[config.mk]
export PLATFORM = ihp-sg13g2
export DESIGN_NAME = match_arbiter
export DESIGN_NICKNAME = d
export VERILOG_FILES = /design/src/rtl/match_arbiter.sv
export SDC_FILE = /design/constraint.sdc
export NUM_CORES = 1
export LEC_CHECK = 0
export BUFFER_PORTS_ARGS = -buffer_cell sg13g2_buf_2
export CORE_MARGIN = 18
export CORE_UTILIZATION = 50
export CTS_CLUSTER_SIZE = 5
export DETAILED_ROUTE_END_ITERATION = 12
export GPL_TIMING_DRIVEN = 0
export PLACE_DENSITY = 0.75
export SYNTH_ARGS = -nofsm -noshare
export SYNTH_HDL_FRONTEND = slang
export SYNTH_SLANG_ARGS = --single-unit
[constraint.sdc]
create_clock -name clk -period 3.4 [get_ports clk]
set_input_delay 0.51 -clock clk [delete_from_list [all_inputs] [get_ports clk]]
set_output_delay 0.51 -clock clk [all_outputs]
set_load 0.01 [all_outputs]
[src/rtl/match_arbiter.sv]
// Round-robin arbiter that collects tracklet candidates over a fixed event window
// and emits the minimum-residual candidate for each run of equal tracklet ids.
module match_arbiter #(
  parameter int NREQ       = 4,
  parameter int ID_W       = 7,
  parameter int RES_W      = 10,
  parameter int MAX_CYCLES = 108
) (
  input  logic                  clk,
  input  logic                  reset,
  input  logic                  start,
  input  logic [NREQ-1:0]       req,
  input  logic [NREQ*ID_W-1:0]  req_id,
  input  logic [NREQ*RES_W-1:0] req_res,
  output logic [NREQ-1:0]       grant,
  output logic                  match_valid,
  output logic [ID_W-1:0]       match_id,
  output logic [RES_W-1:0]      match_res,
  output logic [1:0]            match_src,
  output logic                  busy,
  output logic                  done
);

  localparam int PTR_W = (NREQ > 1) ? $clog2(NREQ) : 1;
  localparam int CNT_W = $clog2(MAX_CYCLES + 1);

  localparam logic [1:0] S_IDLE  = 2'd0;
  localparam logic [1:0] S_RUN   = 2'd1;
  localparam logic [1:0] S_FLUSH = 2'd2;
  localparam logic [1:0] S_DONE  = 2'd3;

  function automatic logic res_better(input logic [RES_W-1:0] a, input logic [RES_W-1:0] b);
    return a < b;
  endfunction

  logic [1:0]       state;
  logic [PTR_W-1:0] ptr;
  logic [CNT_W-1:0] cnt;

  logic             gnt_any;
  logic [PTR_W-1:0] gnt_idx;
  logic [PTR_W-1:0] ptr_nxt;
  logic [ID_W-1:0]  cand_id;
  logic [RES_W-1:0] cand_res;
  logic             cnt_last;

  logic             vld_p0;
  logic [ID_W-1:0]  id_p0;
  logic [RES_W-1:0] res_p0;
  logic [PTR_W-1:0] src_p0;

  logic             vld_p1;
  logic [ID_W-1:0]  id_p1;
  logic [RES_W-1:0] res_p1;
  logic [PTR_W-1:0] src_p1;

  logic             held_same;
  logic             load_p0;
  logic             emit;

  // Arbitration: first requesting lane at or after the pointer, wrapping.
  always_comb begin
    int j;
    j       = 0;
    gnt_any = 1'b0;
    gnt_idx = '0;
    grant   = '0;
    if (state == S_RUN) begin
      for (int i = 0; i < NREQ; i++) begin
        j = (int'(ptr) + i) % NREQ;
        if (!gnt_any && req[j]) begin
          gnt_any  = 1'b1;
          gnt_idx  = j[PTR_W-1:0];
          grant[j] = 1'b1;
        end
      end
    end
  end

  assign ptr_nxt  = (gnt_idx == PTR_W'(NREQ - 1)) ? '0 : gnt_idx + 1'b1;
  assign cand_id  = req_id[gnt_idx*ID_W +: ID_W];
  assign cand_res = req_res[gnt_idx*RES_W +: RES_W];
  assign cnt_last = (cnt == CNT_W'(MAX_CYCLES - 1));

  // A new id flushes the held candidate; an equal id only wins on a strictly smaller residual.
  assign held_same = vld_p0 && (id_p0 == cand_id);
  assign load_p0   = gnt_any && (!held_same || res_better(cand_res, res_p0));
  assign emit      = (gnt_any && vld_p0 && !held_same) || (state == S_FLUSH && vld_p0);

  assign busy = (state != S_IDLE);

  always_ff @(posedge clk or posedge reset) begin
    if (reset) begin
      state       <= S_IDLE;
      ptr         <= '0;
      cnt         <= '0;
      vld_p0      <= 1'b0;
      vld_p1      <= 1'b0;
      match_valid <= 1'b0;
      match_id    <= '0;
      match_res   <= '0;
      match_src   <= '0;
      done        <= 1'b0;
    end else begin
      vld_p1      <= emit;
      match_valid <= vld_p1;
      done        <= 1'b0;
      if (vld_p1) begin
        match_id  <= id_p1;
        match_res <= res_p1;
        match_src <= 2'(src_p1);
      end
      case (state)
        S_IDLE: begin
          if (start) begin
            state  <= S_RUN;
            cnt    <= '0;
            ptr    <= '0;
            vld_p0 <= 1'b0;
          end
        end
        S_RUN: begin
          cnt <= cnt + 1'b1;
          if (gnt_any) begin
            ptr    <= ptr_nxt;
            vld_p0 <= 1'b1;
          end
          if (cnt_last) state <= S_FLUSH;
        end
        S_FLUSH: begin
          vld_p0 <= 1'b0;
          done   <= 1'b1;
          state  <= S_DONE;
        end
        S_DONE: begin
          if (start) begin
            state  <= S_RUN;
            cnt    <= '0;
            ptr    <= '0;
            vld_p0 <= 1'b0;
          end else begin
            state  <= S_IDLE;
          end
        end
        default: state <= S_IDLE;
      endcase
    end
  end

  // Held-candidate (p0) and pending-emission (p1) payloads; qualified by vld_p0 / vld_p1.
  always_ff @(posedge clk) begin
    if (load_p0) begin
      id_p0  <= cand_id;
      res_p0 <= cand_res;
      src_p0 <= gnt_idx;
    end
    if (emit) begin
      id_p1  <= id_p0;
      res_p1 <= res_p0;
      src_p1 <= src_p0;
    end
  end

endmodule

* Word level (Yosys, flattened, before mapping)
Cells that the tools add are included.
** Cells by class
- Add/sub/neg operators :: 5
- $mul :: 2
- Div/mod/pow operators :: 0
- $lt $le $gt $ge :: 9
- Eq/ne operators :: 10
- Shift operators :: 2
- Muxes and demuxes :: 54
- Bitwise gates (word level) :: 6
- Reduce and logical (&&, ||, !) cells :: 29
** Operators by type and width (number)
- indexed part select 40 x 7 -> 10 bit :: 1
- two-way mux 4 bit :: 8
- indexed part select 28 x 6 -> 7 bit :: 1
- two-way mux 1 bit :: 23
- two-way mux 2 bit :: 10
- one-hot mux 7 bit (2 select lines) :: 1
- logical AND 1 bit :: 12
- < comparator 3 x 4 -> 1 bit, second input constant :: 3
- OR 4 bit :: 3
- < comparator 10 bit :: 1
- multiplier 2 x 3 -> 5 bit, second input constant :: 2
- greater-or-equal comparator 3 x 1 -> 1 bit, second input constant :: 3
- binary-select mux 1 bit (select 2 bit) :: 4
- demux 1 bit (select 2 bit) :: 4
- one-hot mux 2 bit (4 select lines) :: 1
- OR reduction 2 bit :: 4
- adder 7 x 1 -> 7 bit, second input constant :: 1
- equality test 7 bit :: 1
- equality test 7 bit, second input constant :: 1
- two-way mux 7 bit :: 1
- equality test 2 bit, second input constant :: 3
- != test 2 bit, second input constant :: 3
- AND reduction 2 bit :: 3
- adder 2 x 1 -> 2 bit, second input constant :: 2
- 13 further kinds :: 21
** Word-level totals
- Flip-flop bits (word level) :: 72
- Bits in latches :: 0
- Bits in writable memories :: 0
- ROM bits :: 0
- Input bits :: 75
- Logic and storage cells :: 133
- Memories kept :: 0

* Logic depth before layout (Yosys ltp)
Gate-level depths: netlist (run 1).
- Depth after elaboration :: 24
- Gate-level depth with buffers :: 17

* Least setup slack after synthesis (run 1)
OpenSTA, ideal clock, no wires.
- Path kind :: input to register
- Start point :: in req[0]
- End point :: reg res_p0[9]
- Library setup time :: 122 ps
- Data arrival time :: 2414 ps
- Required time :: 3278 ps
- Slack :: 864 ps
- Stages :: 17
- Buffers on the path :: 6
- Cells stage by stage :: buf_2 nand2_1 a21o_1 buf_1 and3_1 buf_2 buf_4 mux2_1 a221oi_1 xor2_1 nand4_1 nor4_1 nand2_1 a22oi_1 buf_8 buf_8 mux2_1
** Between the ends
- Cells in the longest elaborated chain, start to end :: 23
- Elaborated cells on any way between the ends :: 40
- Those cells by class :: 2 x mul; 1 x order compare; 1 x eq/ne; 2 x shift; 24 x mux; 10 x reduce/logical
** RTL lines
- start, declared :: RTL line 12 : input logic [NREQ-1:0] req,
- branches (longest 23 deep; another with binary-select mux 1 bit (select 2 bit))
- end signal, assigned :: RTL line 154 : res_p0 <= cand_res;
- end, declared :: RTL line 49 : logic [RES_W-1:0] res_p0;
Parallel ways; which one is timed is not known. The select of a mux whose other input is x is not followed.
A chain may end at the register's enable or synchronous reset.

* Final worst setup path (run 1)
- Start point :: reg ptr[1]
- End point :: reg id_p0[2]
** Between the ends
- Cells in the longest elaborated chain, start to end :: 23
- Elaborated cells on any way between the ends :: 43
- Those cells by class :: 3 x add/sub; 2 x mul; 1 x order compare; 1 x eq/ne; 2 x shift; 24 x mux; 10 x reduce/logical
** RTL lines
- start, declared :: RTL line 37 : logic [PTR_W-1:0] ptr;
- start signal, assigned :: RTL line 125 : ptr <= ptr_nxt;
- branches (longest 23 deep; another with adder 2 x 1 -> 2 bit)
- end signal, assigned :: RTL line 153 : id_p0 <= cand_id;
- end, declared :: RTL line 48 : logic [ID_W-1:0] id_p0;
Parallel ways; which one is timed is not known. The select of a mux whose other input is x is not followed.

==> results of run 1 <==
[worst register-to-register path, stage delays in order (launching register included)]
cell and delay [ns]:
dfrbpq_1 0.17, buf_2 0.07, buf_1 0.16, nand2_1 0.11
a221oi_1 0.26, or3_1 0.16, buf_4 0.10, buf_1 0.21
a221oi_1 0.11, a221oi_1 0.27, a21oi_1 0.15, o21ai_1 0.12
a21o_1 0.13, nand4_1 0.12, a22oi_1 0.14, buf_8 0.11
buf_2 0.15, buf_8 0.11, buf_2 0.15, mux2_1 0.19
[cells in the final DEF, fill, tap and decap left out, drive strengths merged]
cell / count
dfrbpq: 72
tiehi: 38
or2: 3
nand2: 22
and2: 8
and4: 2
a221oi: 19
a21oi: 17
or3: 1
xor2: 6
mux2: 74
xnor2: 5
nand3: 6
nand4: 7
and3: 9
nor2: 21
nor2b: 3
o21ai: 18
inv: 41
nand2b: 9
nor3: 4
a22oi: 10
a21o: 6
nand3b: 1
buf: 167
nor4: 5
[per-layer routing]
metal	up-vias	routed length, um
Metal3	137	6611
Metal4	2	902
Metal1	1758	-
Metal2	1574	8338
Metal5	-	6
[area by class of cell]
cell class,instances,area (sq um),area share
Tie cell,38,275.8,0.03068
Timing Repair Buffer,123,1078,0.1199
Sequential cell,72,3527,0.3923
Multi-Input combinational cell,256,3221,0.3582
Clock inverter,8,43.55,0.004844
Inverter,33,179.6,0.01998
Clock buffer,17,391.9,0.04359
Buffer,27,274.0,0.03047
[cell families (layout without fill, tap and decap cells)]
kind of cell / after synthesis / in the layout / synth area share
and+or+nand+nor: 101 / 101 / 0.1291
muxes: 74 / 74 / 0.1865
xor gates and xnor gates: 11 / 11 / 0.02218
DFF: 72 / 72 / 0.4901
AOI/OAI and AO/OA: 70 / 70 / 0.1081
buffers and inverters: 60 / 208 / 0.06302
other: 1 / 38 / 0.001008
[metrics by stage]
stage                       util  std cells  setup TNS (ns)  setup slack, ns
final                     0.6419        574               0           0.2912
after global routing      0.6419        574               0          0.05673
after CTS                 0.6395        570               0          0.03565
after detailed placement  0.6075        545          -2.215          -0.2808
after global placement    0.5966        524               0           0.4981
after floorplan                -        426               0           0.8640
[power breakdown]
part / total [W] / internal [W] / switching, W
Combinational: 0.000881 / 0.000471 / 0.000410
Sequential: 0.00172 / 0.00158 / 0.000137
Clock: 0.000599 / 0.000361 / 0.000237
[final timing paths]
check	depth (start not counted)	endpoint	slack, ns
hold reg to reg	0	match_valid	0.21
min in group asynchronous	2	vld_p1	0.43
max in group asynchronous	4	match_res[8]	2.39
setup reg to reg	19	id_p0[2]	0.29
hold / removal	0	match_valid	0.21
setup / recovery	19	id_p0[2]	0.29
[state kept, by name, summed over array words and instances (netlist names), 2 cells and up]
register	count
match_src	2
match_res	10
id_p1	7
src_p1	2
match_id	7
ptr	2
src_p0	2
id_p0	7
res_p0	10
res_p1	10
cnt	7
state	2
[what timing repair did]
action / CTS / global route
gates resized for setup: 2 / 2
setup endpoints to repair: 8 / 8
pin swaps: 0 / 2
setup buffers: 0 / 4
==> results.sh, run 1 <==
export IMPL_n_tap_cell=0
export IMPL_overflow=0
export IMPL_worst_path_buf_inv=8
export IMPL_synth_area_sq_um=7198
export IMPL_yosysMostFrequentCell="mux2_1"
export IMPL_cts_tree="built"
export IMPL_whs_ns=0.2053
export IMPL_rsz0062_at_grt="no"
export IMPL_finalSetupViolCount=0
export IMPL_dp_hpwl_mm=12.87
export IMPL_grt_usage=0.09178
export IMPL_grt_max_degree=17
export IMPL_diodes=0
export IMPL_nets=643
export IMPL_hp_start="vld_p1"
export IMPL_grt_metal4_usage=0.006241
export IMPL_cts_sinks=72
export IMPL_crit_start="ptr[1]"
export IMPL_clk_pin_slew_ns=0.03
export IMPL_insertion_delay_ns=0.33
export IMPL_ys_flop_type="dfrbpq_1"
export IMPL_yosysTopAreaCell="dfrbpq_1"
export IMPL_p_leak_nw=370.2
export IMPL_maxCapViolCount=0
export IMPL_violations="fanout limit"
export IMPL_htreeDepth=4
export IMPL_ys_ff_latch=72
export IMPL_synth_top_area_frac=0.4901
export IMPL_r2r_start="ptr[1]"
export IMPL_antenna_left=0
export IMPL_grt_pass1_vias=3575
export IMPL_synth_area_leaders="dfrbpq_1 (49%), mux2_1 (19%), a221oi_1 (3.8%)"
export IMPL_crit_fanout=8
export IMPL_drt_iter0_markers=266
export IMPL_netlist_top_cells_count="mux2_1 (74), dfrbpq_1 (72), inv_1 (33)"
export IMPL_post_route_min_period_ns=3.109
export IMPL_drive_gt1_frac=0.2387
export IMPL_yosysSeqAreaShare=0.4901
export IMPL_die_y_um=156.0
export IMPL_design_area_sq_um=8990
export IMPL_syn_instance_count=389
export IMPL_post_route_period_util=0.9144
export IMPL_drv_fanout=1
export IMPL_area_growth_pct=24.91
export IMPL_start_util=0.5139
export IMPL_dieArea_sq_um=24330
export IMPL_final_hold_viol_count=0
export IMPL_drc=0
export IMPL_grt_pass1_wl_mm=24.48
export IMPL_core_sq_um=14010
export IMPL_skew_ns=0.004004
export IMPL_use_metal3=0.1380
export IMPL_crit_family="compound AO/OA/AOI/OAI gates"
export IMPL_num_fill_cells=715
export IMPL_vias_per_cell=6.047
export IMPL_crit_path_max_incr_delay_ns=0.27
export IMPL_avgSynthCellArea_sq_um=18.50
export IMPL_p_per_area_nw_per_um2=355.7
export IMPL_io_buffers=98
export IMPL_root_buffer="buf_4"
export IMPL_criticalPathCategory="reg2reg"
export IMPL_die_x_um=156.0
export IMPL_critPathSlowestCell="a221oi_1"
export IMPL_wl_per_cell_um=27.63
export IMPL_critical_path_endpoint_type="flop"
export IMPL_vias=3471
export IMPL_slew_headroom=0.8726
export IMPL_start_kind="flop"
export IMPL_total_power_w=0.003198
export IMPL_grt_antenna_before_repair=0
export IMPL_cp_data_required_time_ns=3.61
export IMPL_min_path_type="reg2reg"
export IMPL_top_usage_layer="Metal2"
export IMPL_worstPathCellList="buf_2 -> buf_1 -> nand2_1 -> a221oi_1 -> or3_1 -> buf_4 -> buf_1 -> a221oi_1 -> a221oi_1 -> a21oi_1 -> o21ai_1 -> a21o_1 -> nand4_1 -> a22oi_1 -> buf_8 -> buf_2 -> buf_8 -> buf_2 -> mux2_1"
export IMPL_max_freq_mhz=321.7
export IMPL_yosysWarnings=1
export IMPL_cts_buffers=17
export IMPL_row_count=31
export IMPL_ir_worst_vdd_v=0.005957
export IMPL_gp_congestion=0.5954
export IMPL_yosysUniqueCellTypes=33
export IMPL_first_pass_iters=5
export IMPL_clk_path_buf_depth=2
export IMPL_io_pins=101
export IMPL_final_max_slew_viol_count=0
export IMPL_worst_slew_pin_slew_ns=0.3194
export IMPL_totalWireLength_mm=15.86
export IMPL_outcome="complete, but fails checks"
export IMPL_grt_util_metal2=0.2349
export IMPL_hold_buffers=0
export IMPL_place_area_sq_um=8508
export IMPL_cp_data_arrival_time_ns=3.32
(Power assumes the default switching activity.)
==> inputs of run 2 (changes only) <==
--- a/config.mk
+++ b/config.mk
@@ -7,11 +7,11 @@
 export LEC_CHECK = 0
 export BUFFER_PORTS_ARGS = -buffer_cell sg13g2_buf_2
 export CORE_MARGIN = 18
-export CORE_UTILIZATION = 50
+export CORE_UTILIZATION = 55
 export CTS_CLUSTER_SIZE = 5
 export DETAILED_ROUTE_END_ITERATION = 12
 export GPL_TIMING_DRIVEN = 0
-export PLACE_DENSITY = 0.75
+export PLACE_DENSITY = 0.81
 export SYNTH_ARGS = -nofsm -noshare
 export SYNTH_HDL_FRONTEND = slang
 export SYNTH_SLANG_ARGS = --single-unit
==> run 2 against run 1 <==
  * The run still ends with fanout limit unresolved
  * Sequential power hardly changed
  * Count of clock-buffer cells in the layout stayed put
  * Power hardly changed
  * Global-route usage is 0.45 points higher
  * Critical endpoint is now res_p0[9]
  * Largest power group unchanged
==> results.sh, run 2 (synthesis gave the netlist of run 1 again) <==
export IMPL_place_area_sq_um=8508
export IMPL_drc=0
export IMPL_clk_pin_slew_ns=0.04
export IMPL_grt_pass1_vias=3442
export IMPL_r2r_slack_ns=0.20
export IMPL_vias=3462
export IMPL_p_switching_w=0.0007825
export IMPL_r2r_start="ptr[1]"
export IMPL_final_max_slew_viol_count=0
export IMPL_core_sq_um=12900
export IMPL_dieArea_sq_um=22620
export IMPL_cp_data_required_time_ns=3.61
export IMPL_nets=645
export IMPL_skew_ns=0.006790
export IMPL_pwr_share_clk=0.187
export IMPL_max_freq_mhz=313.0
export IMPL_start_util=0.5579
export IMPL_die_x_um=150.4
export IMPL_comb_power_share=0.276
export IMPL_multi_input_area_sq_um=3221
export IMPL_first_pass_iters=4
export IMPL_gp_congestion=0.5874
export IMPL_final_cell_mix="buf_2 (110), mux2_1 (74), dfrbpq_1 (72), inv_1 (41), tiehi (38)"
export IMPL_grt_antenna_before_repair=0
export IMPL_instances_no_fill=576
export IMPL_cp_data_arrival_time_ns=3.40
export IMPL_wl_per_cell_um=27.25
export IMPL_grt_usage=0.09631
export IMPL_ir_worst_vdd_v=0.005878
export IMPL_antenna_left=0
export IMPL_post_route_min_period_ns=3.195
export IMPL_design_area_sq_um=9005
export IMPL_io_buffers=98
export IMPL_use_metal3=0.1413
export IMPL_vias_per_cell=6.010
export IMPL_cts_buffers=17
export IMPL_worst_slew_pin_slew_ns=0.3033
export IMPL_num_fill_cells=604
export IMPL_start_kind="flop"
export IMPL_whs_ns=0.2065
export IMPL_top_usage_layer="Metal2"
export IMPL_grt_metal4_usage=0.005145
export IMPL_setup_tns_ns=0
export IMPL_die_y_um=150.4
export IMPL_cts_tree="built"
export IMPL_area_growth_pct=25.11
export IMPL_hp_start="vld_p1"
export IMPL_p_per_area_nw_per_um2=355.0
export IMPL_r2r_end="res_p0[9]"
export IMPL_min_to="match_valid"
export IMPL_post_route_period_util=0.9397
export IMPL_drive_gt1_frac=0.2378
export IMPL_seqCellArea_sq_um=3527
export IMPL_switching_share=0.2448
export IMPL_wl_metal4_um=980
export IMPL_criticalPathCategory="reg2reg"
export IMPL_reg_top3="match_res (10), res_p0 (10), res_p1 (10)"
export IMPL_critical_path_endpoint_type="flop"
export IMPL_grt_pass1_wl_mm=23.81
export IMPL_drv_fanout=1
export IMPL_slew_headroom=0.8790
export IMPL_crit_fanout=8
export IMPL_htreeDepth=4
export IMPL_dp_hpwl_mm=12.57
export IMPL_totalWireLength_mm=15.69
export IMPL_internal_power_w=0.002414
export IMPL_outcome="complete, but fails checks"
export IMPL_grt_util_metal2=0.2519
export IMPL_violations="fanout limit"
export IMPL_min_path_type="reg2reg"
export IMPL_maxCapViolCount=0
export IMPL_n_tap_cell=0
export IMPL_routed_wl_metal3_mm=6.261
export IMPL_dp_cells=545
export IMPL_io_pins=101
export IMPL_final_hold_viol_count=0
export IMPL_root_buffer="buf_4"
export IMPL_grt_max_degree=17
export IMPL_finalSetupViolCount=0
export IMPL_worstHoldPathCells=0
export IMPL_mostFrequentLayoutCell="buf_2"
export IMPL_diodes=0
export IMPL_clk_path_buf_depth=2
export IMPL_overflow=0
export IMPL_wl_metal2_mm=8.453
export IMPL_r2r_cells=19
export IMPL_drt_iter0_markers=327
export IMPL_pwr_share_seq=0.537
export IMPL_p_leak_nw=306.7
export IMPL_row_count=30
export IMPL_insertion_delay_ns=0.33
export IMPL_cts_sinks=72
[run 2: changes by cell type in the layout (fill, tap and decap cells not counted), sizes merged]
cell  previous run  this run
buf            167       169
[run 2: layout make-up]
type,instances,area share
Clock inverter,8,0.004836
Sequential cell,72,0.3917
Multi-Input combinational cell,256,0.3576
Tie cell,38,0.03063
Clock buffer,17,0.04352
Timing Repair Buffer,125,0.1213
Buffer,27,0.03043
Inverter,33,0.01995
[run 2: metrics by stage]
stage | power, W | setup WS, ns | utilization
after floorplan | 0.002286 | 0.8640 | -
after global placement | 0.002535 | 0.5315 | 0.6477
after detailed placement | 0.002596 | -0.2678 | 0.6595
after CTS | 0.003204 | 0.07614 | 0.6935
after global routing | 0.003371 | -0.06101 | 0.6980
final | 0.003197 | 0.2050 | 0.6980
[run 2: worst max-delay path, cell delays in order, from the launching register on]
cell	delay, ns
dfrbpq_1	0.18
buf_2	0.08
buf_1	0.17
nand2_1	0.11
a221oi_1	0.27
or3_1	0.16
buf_4	0.10
buf_1	0.20
a221oi_1	0.12
a221oi_1	0.27
a21oi_1	0.16
o21ai_1	0.13
a21o_1	0.14
nand4_1	0.13
a22oi_1	0.14
buf_8	0.11
buf_2	0.15
buf_8	0.11
buf_2	0.16
mux2_1	0.19
[run 2: power by group through the flow]
stage | registers (W) | clock network, W | logic, W
3_5_place_dp | 0.00173 | 0 | 0.000865
3_3_place_gp | 0.00172 | 0 | 0.000816
4_1_cts | 0.00172 | 0.000610 | 0.000872
5_1_grt | 0.00176 | 0.000649 | 0.000966
6_report | 0.00172 | 0.000598 | 0.000883
2_1_floorplan | 0.00171 | 0 | 0.000578
[run 2: worst max path at each step]
stage / startpoint / endpoint / slack (ns) / cells past startpoint
floorplan: req[0] / res_p0[9] / 0.86 / 17
global placement: req[2] / id_p0[4] / 0.53 / 15
detailed placement: req[0] / id_p0[6] / -0.27 / 20
CTS: ptr[1] / res_p0[9] / 0.08 / 20
global route: ptr[1] / res_p0[9] / -0.06 / 19
finish: ptr[1] / res_p0[9] / 0.20 / 19
[run 2: layer usage]
layer   vias up  share of wire
Metal1     1765              -
Metal2     1561           0.54
Metal5        -              0
Metal4        0          0.062
Metal3      136           0.40
[run 2: what timing repair did]
action | CTS | global route
gates cloned | 0 | 0
setup buffers | 0 | 6
resized for setup | 2 | 2
pin swaps | 1 | 2
setup endpoints to repair | 8 | 8
hold buffers | 0 | 0
==> inputs of run 3 (changes only) <==
--- a/config.mk
+++ b/config.mk
@@ -10,8 +10,8 @@
 export CORE_UTILIZATION = 55
 export CTS_CLUSTER_SIZE = 5
 export DETAILED_ROUTE_END_ITERATION = 12
-export GPL_TIMING_DRIVEN = 0
 export PLACE_DENSITY = 0.81
+export SLEW_MARGIN = 10
 export SYNTH_ARGS = -nofsm -noshare
 export SYNTH_HDL_FRONTEND = slang
 export SYNTH_SLANG_ARGS = --single-unit
==> run 3 against run 2 <==
  * The run still ends with fanout limit unresolved
  * Sequential share of layout area grew 1.4 points
  * Worst hold slack gained 0.11 ns
  * Clock power shrank 0.7%
  * Clock skew is essentially flat
  * Non-clock buffer count shrank 30
  * Wire length shrank 2.3%
  * Register-to-register slack gained 0.45 ns
  * Power shrank 1.8%
  * First-iteration DRC count shrank 32%
  * Critical path depth shrank 5
  * Combinational power shrank 7.0%
  * Largest power group unchanged
==> results.sh, run 3 (synthesis gave the netlist of run 1 again) <==
export IMPL_outcome="complete, but fails checks"
export IMPL_violations="fanout limit"
export IMPL_post_route_period_util=0.8071
export IMPL_hold_buffers=0
export IMPL_root_buffer="buf_4"
export IMPL_grt_usage=0.09423
export IMPL_antenna_left=0
export IMPL_grt_pass1_vias=3458
export IMPL_diodes=0
export IMPL_grt_antenna_before_repair=0
export IMPL_skew_ns=0.006307
export IMPL_critPathSlowestCell="a22oi_1"
export IMPL_post_cts_resize_count=0
export IMPL_dieArea_sq_um=22620
export IMPL_io_pins=101
export IMPL_critical_path_endpoint_type="flop"
export IMPL_start_util=0.5579
export IMPL_comb_power_share=0.262
export IMPL_p_leak_nw=318.6
export IMPL_criticalPathCategory="in2reg"
export IMPL_drc=0
export IMPL_cts_sinks=72
export IMPL_switching_share=0.2418
export IMPL_vias_per_cell=6.211
export IMPL_worst_slew_pin_slew_ns=0.3787
export IMPL_worst_path_buf_inv=4
export IMPL_drive_gt1_frac=0.2253
export IMPL_start_kind="primary input"
export IMPL_totalWireLength_mm=15.33
export IMPL_crit_fanout=8
export IMPL_use_metal3=0.1331
export IMPL_top_usage_layer="Metal2"
export IMPL_cts_tree="built"
export IMPL_pre_cts_ws_ns=0.3563
export IMPL_nets=615
export IMPL_p_per_area_nw_per_um2=360.8
export IMPL_setup_ws_ns=0.6559
export IMPL_grt_max_degree=17
export IMPL_p_switching_w=0.0007590
export IMPL_cts_setup_buffers=0
export IMPL_post_route_min_period_ns=2.744
export IMPL_area_growth_pct=20.85
export IMPL_rsz0062_at_grt="no"
export IMPL_mostFrequentLayoutCell="buf_2"
export IMPL_setup_tns_ns=0
export IMPL_final_max_slew_viol_count=0
export IMPL_grt_pass1_wl_mm=23.34
export IMPL_overflow=0
export IMPL_cp_data_required_time_ns=3.61
export IMPL_max_freq_mhz=364.4
export IMPL_wl_metal4_mm=1.071
export IMPL_htreeDepth=4
export IMPL_grt_util_metal2=0.2478
export IMPL_wl_metal2_mm=8.206
export IMPL_finalSetupViolCount=0
export IMPL_cp_data_arrival_time_ns=2.96
export IMPL_clk_path_buf_depth=2
export IMPL_dp_hpwl_mm=12.33
export IMPL_drv_fanout=1
export IMPL_min_path_type="reg2reg"
export IMPL_r2r_slack_ns=0.66
export IMPL_slew_headroom=0.8490
export IMPL_crit_path_max_incr_delay_ns=0.28
export IMPL_ir_worst_vdd_v=0.007463
export IMPL_routed_wl_metal3_mm=6.039
export IMPL_cts_buffers=17
export IMPL_core_sq_um=12900
export IMPL_maxCapViolCount=0
export IMPL_io_buffers=100
export IMPL_grt_metal4_usage=0.01050
export IMPL_row_count=30
export IMPL_gp_congestion=0.6089
export IMPL_final_hold_viol_count=0
export IMPL_worstPathCellList="buf_2 -> nor2b_2 -> a221oi_1 -> nor3_2 -> buf_1 -> buf_1 -> a221oi_1 -> xor2_1 -> nand4_1 -> nor4_1 -> nand2_1 -> a22oi_1 -> buf_2 -> mux2_1"
export IMPL_crit_family="simple AND/OR/NAND/NOR gates"
export IMPL_die_x_um=150.4
export IMPL_pwr_share_clk=0.189
export IMPL_first_pass_iters=4
export IMPL_clk_pin_slew_ns=0.03
export IMPL_n_tap_cell=0
export IMPL_wl_per_cell_um=28.07
export IMPL_final_cell_mix="buf_2 (102), mux2_1 (74), dfrbpq_1 (72), inv_1 (41), tiehi (38)"
export IMPL_vias=3391
export IMPL_pwr_share_seq=0.549
export IMPL_insertion_delay_ns=0.33
export IMPL_reg_top3="match_res (10), res_p0 (10), res_p1 (10)"
export IMPL_drt_iter0_markers=223
export IMPL_internal_power_w=0.002379
export IMPL_die_y_um=150.4
==> run 3: layout make-up <==
class	instances	area, sq um
clock buffer	17	391.9
clock inverter	8	43.55
fill	629	4202
inverter	33	179.6
multi-input combinational	256	3210
sequential	72	3527
tie	38	275.8
timing repair buffer	122	1071
==> run 3: layer usage <==
metal,share of wire,vias up
Metal1,-,1703
Metal2,0.54,1517
Metal3,0.39,167
Metal4,0.070,4
Metal5,0.00065,-
==> run 3: through the flow <==
| stage | std cells | hold WS (ns) | power, W | area (sq um) | utilization |
|---|---|---|---|---|---|
| after floorplan | 426 | 0.1911 | 0.002286 | 7466 | - |
| after global placement | 521 | 0.3068 | 0.002514 | 8263 | 0.6405 |
| after detailed placement | 521 | 0.3081 | 0.002550 | 8263 | 0.6405 |
| after CTS | 546 | 0.3173 | 0.003154 | 8698 | 0.6743 |
| after global routing | 546 | 0.3259 | 0.003300 | 8698 | 0.6743 |
| final | 546 | 0.3147 | 0.003138 | 8698 | 0.6743 |
==> run 3: final timing paths <==
check,from,to,cells after the start
setup / recovery,req[2],id_p0[6],14
hold / removal,match_id[6],match_id[6],1
setup reg to reg,ptr[0],id_p0[6],13
hold reg to reg,match_id[6],match_id[6],1
max in group asynchronous,reset,ptr[0],5
min in group asynchronous,reset,match_res[6],2
==> run 3: power groups by stage <==
stage	clock (W)	combinational, W	sequential [W]
2_1_floorplan	0	0.000578	0.00171
3_3_place_gp	0	0.000787	0.00173
3_5_place_dp	0	0.000811	0.00174
4_1_cts	0.000605	0.000819	0.00173
5_1_grt	0.000637	0.000901	0.00176
6_report	0.000594	0.000821	0.00172
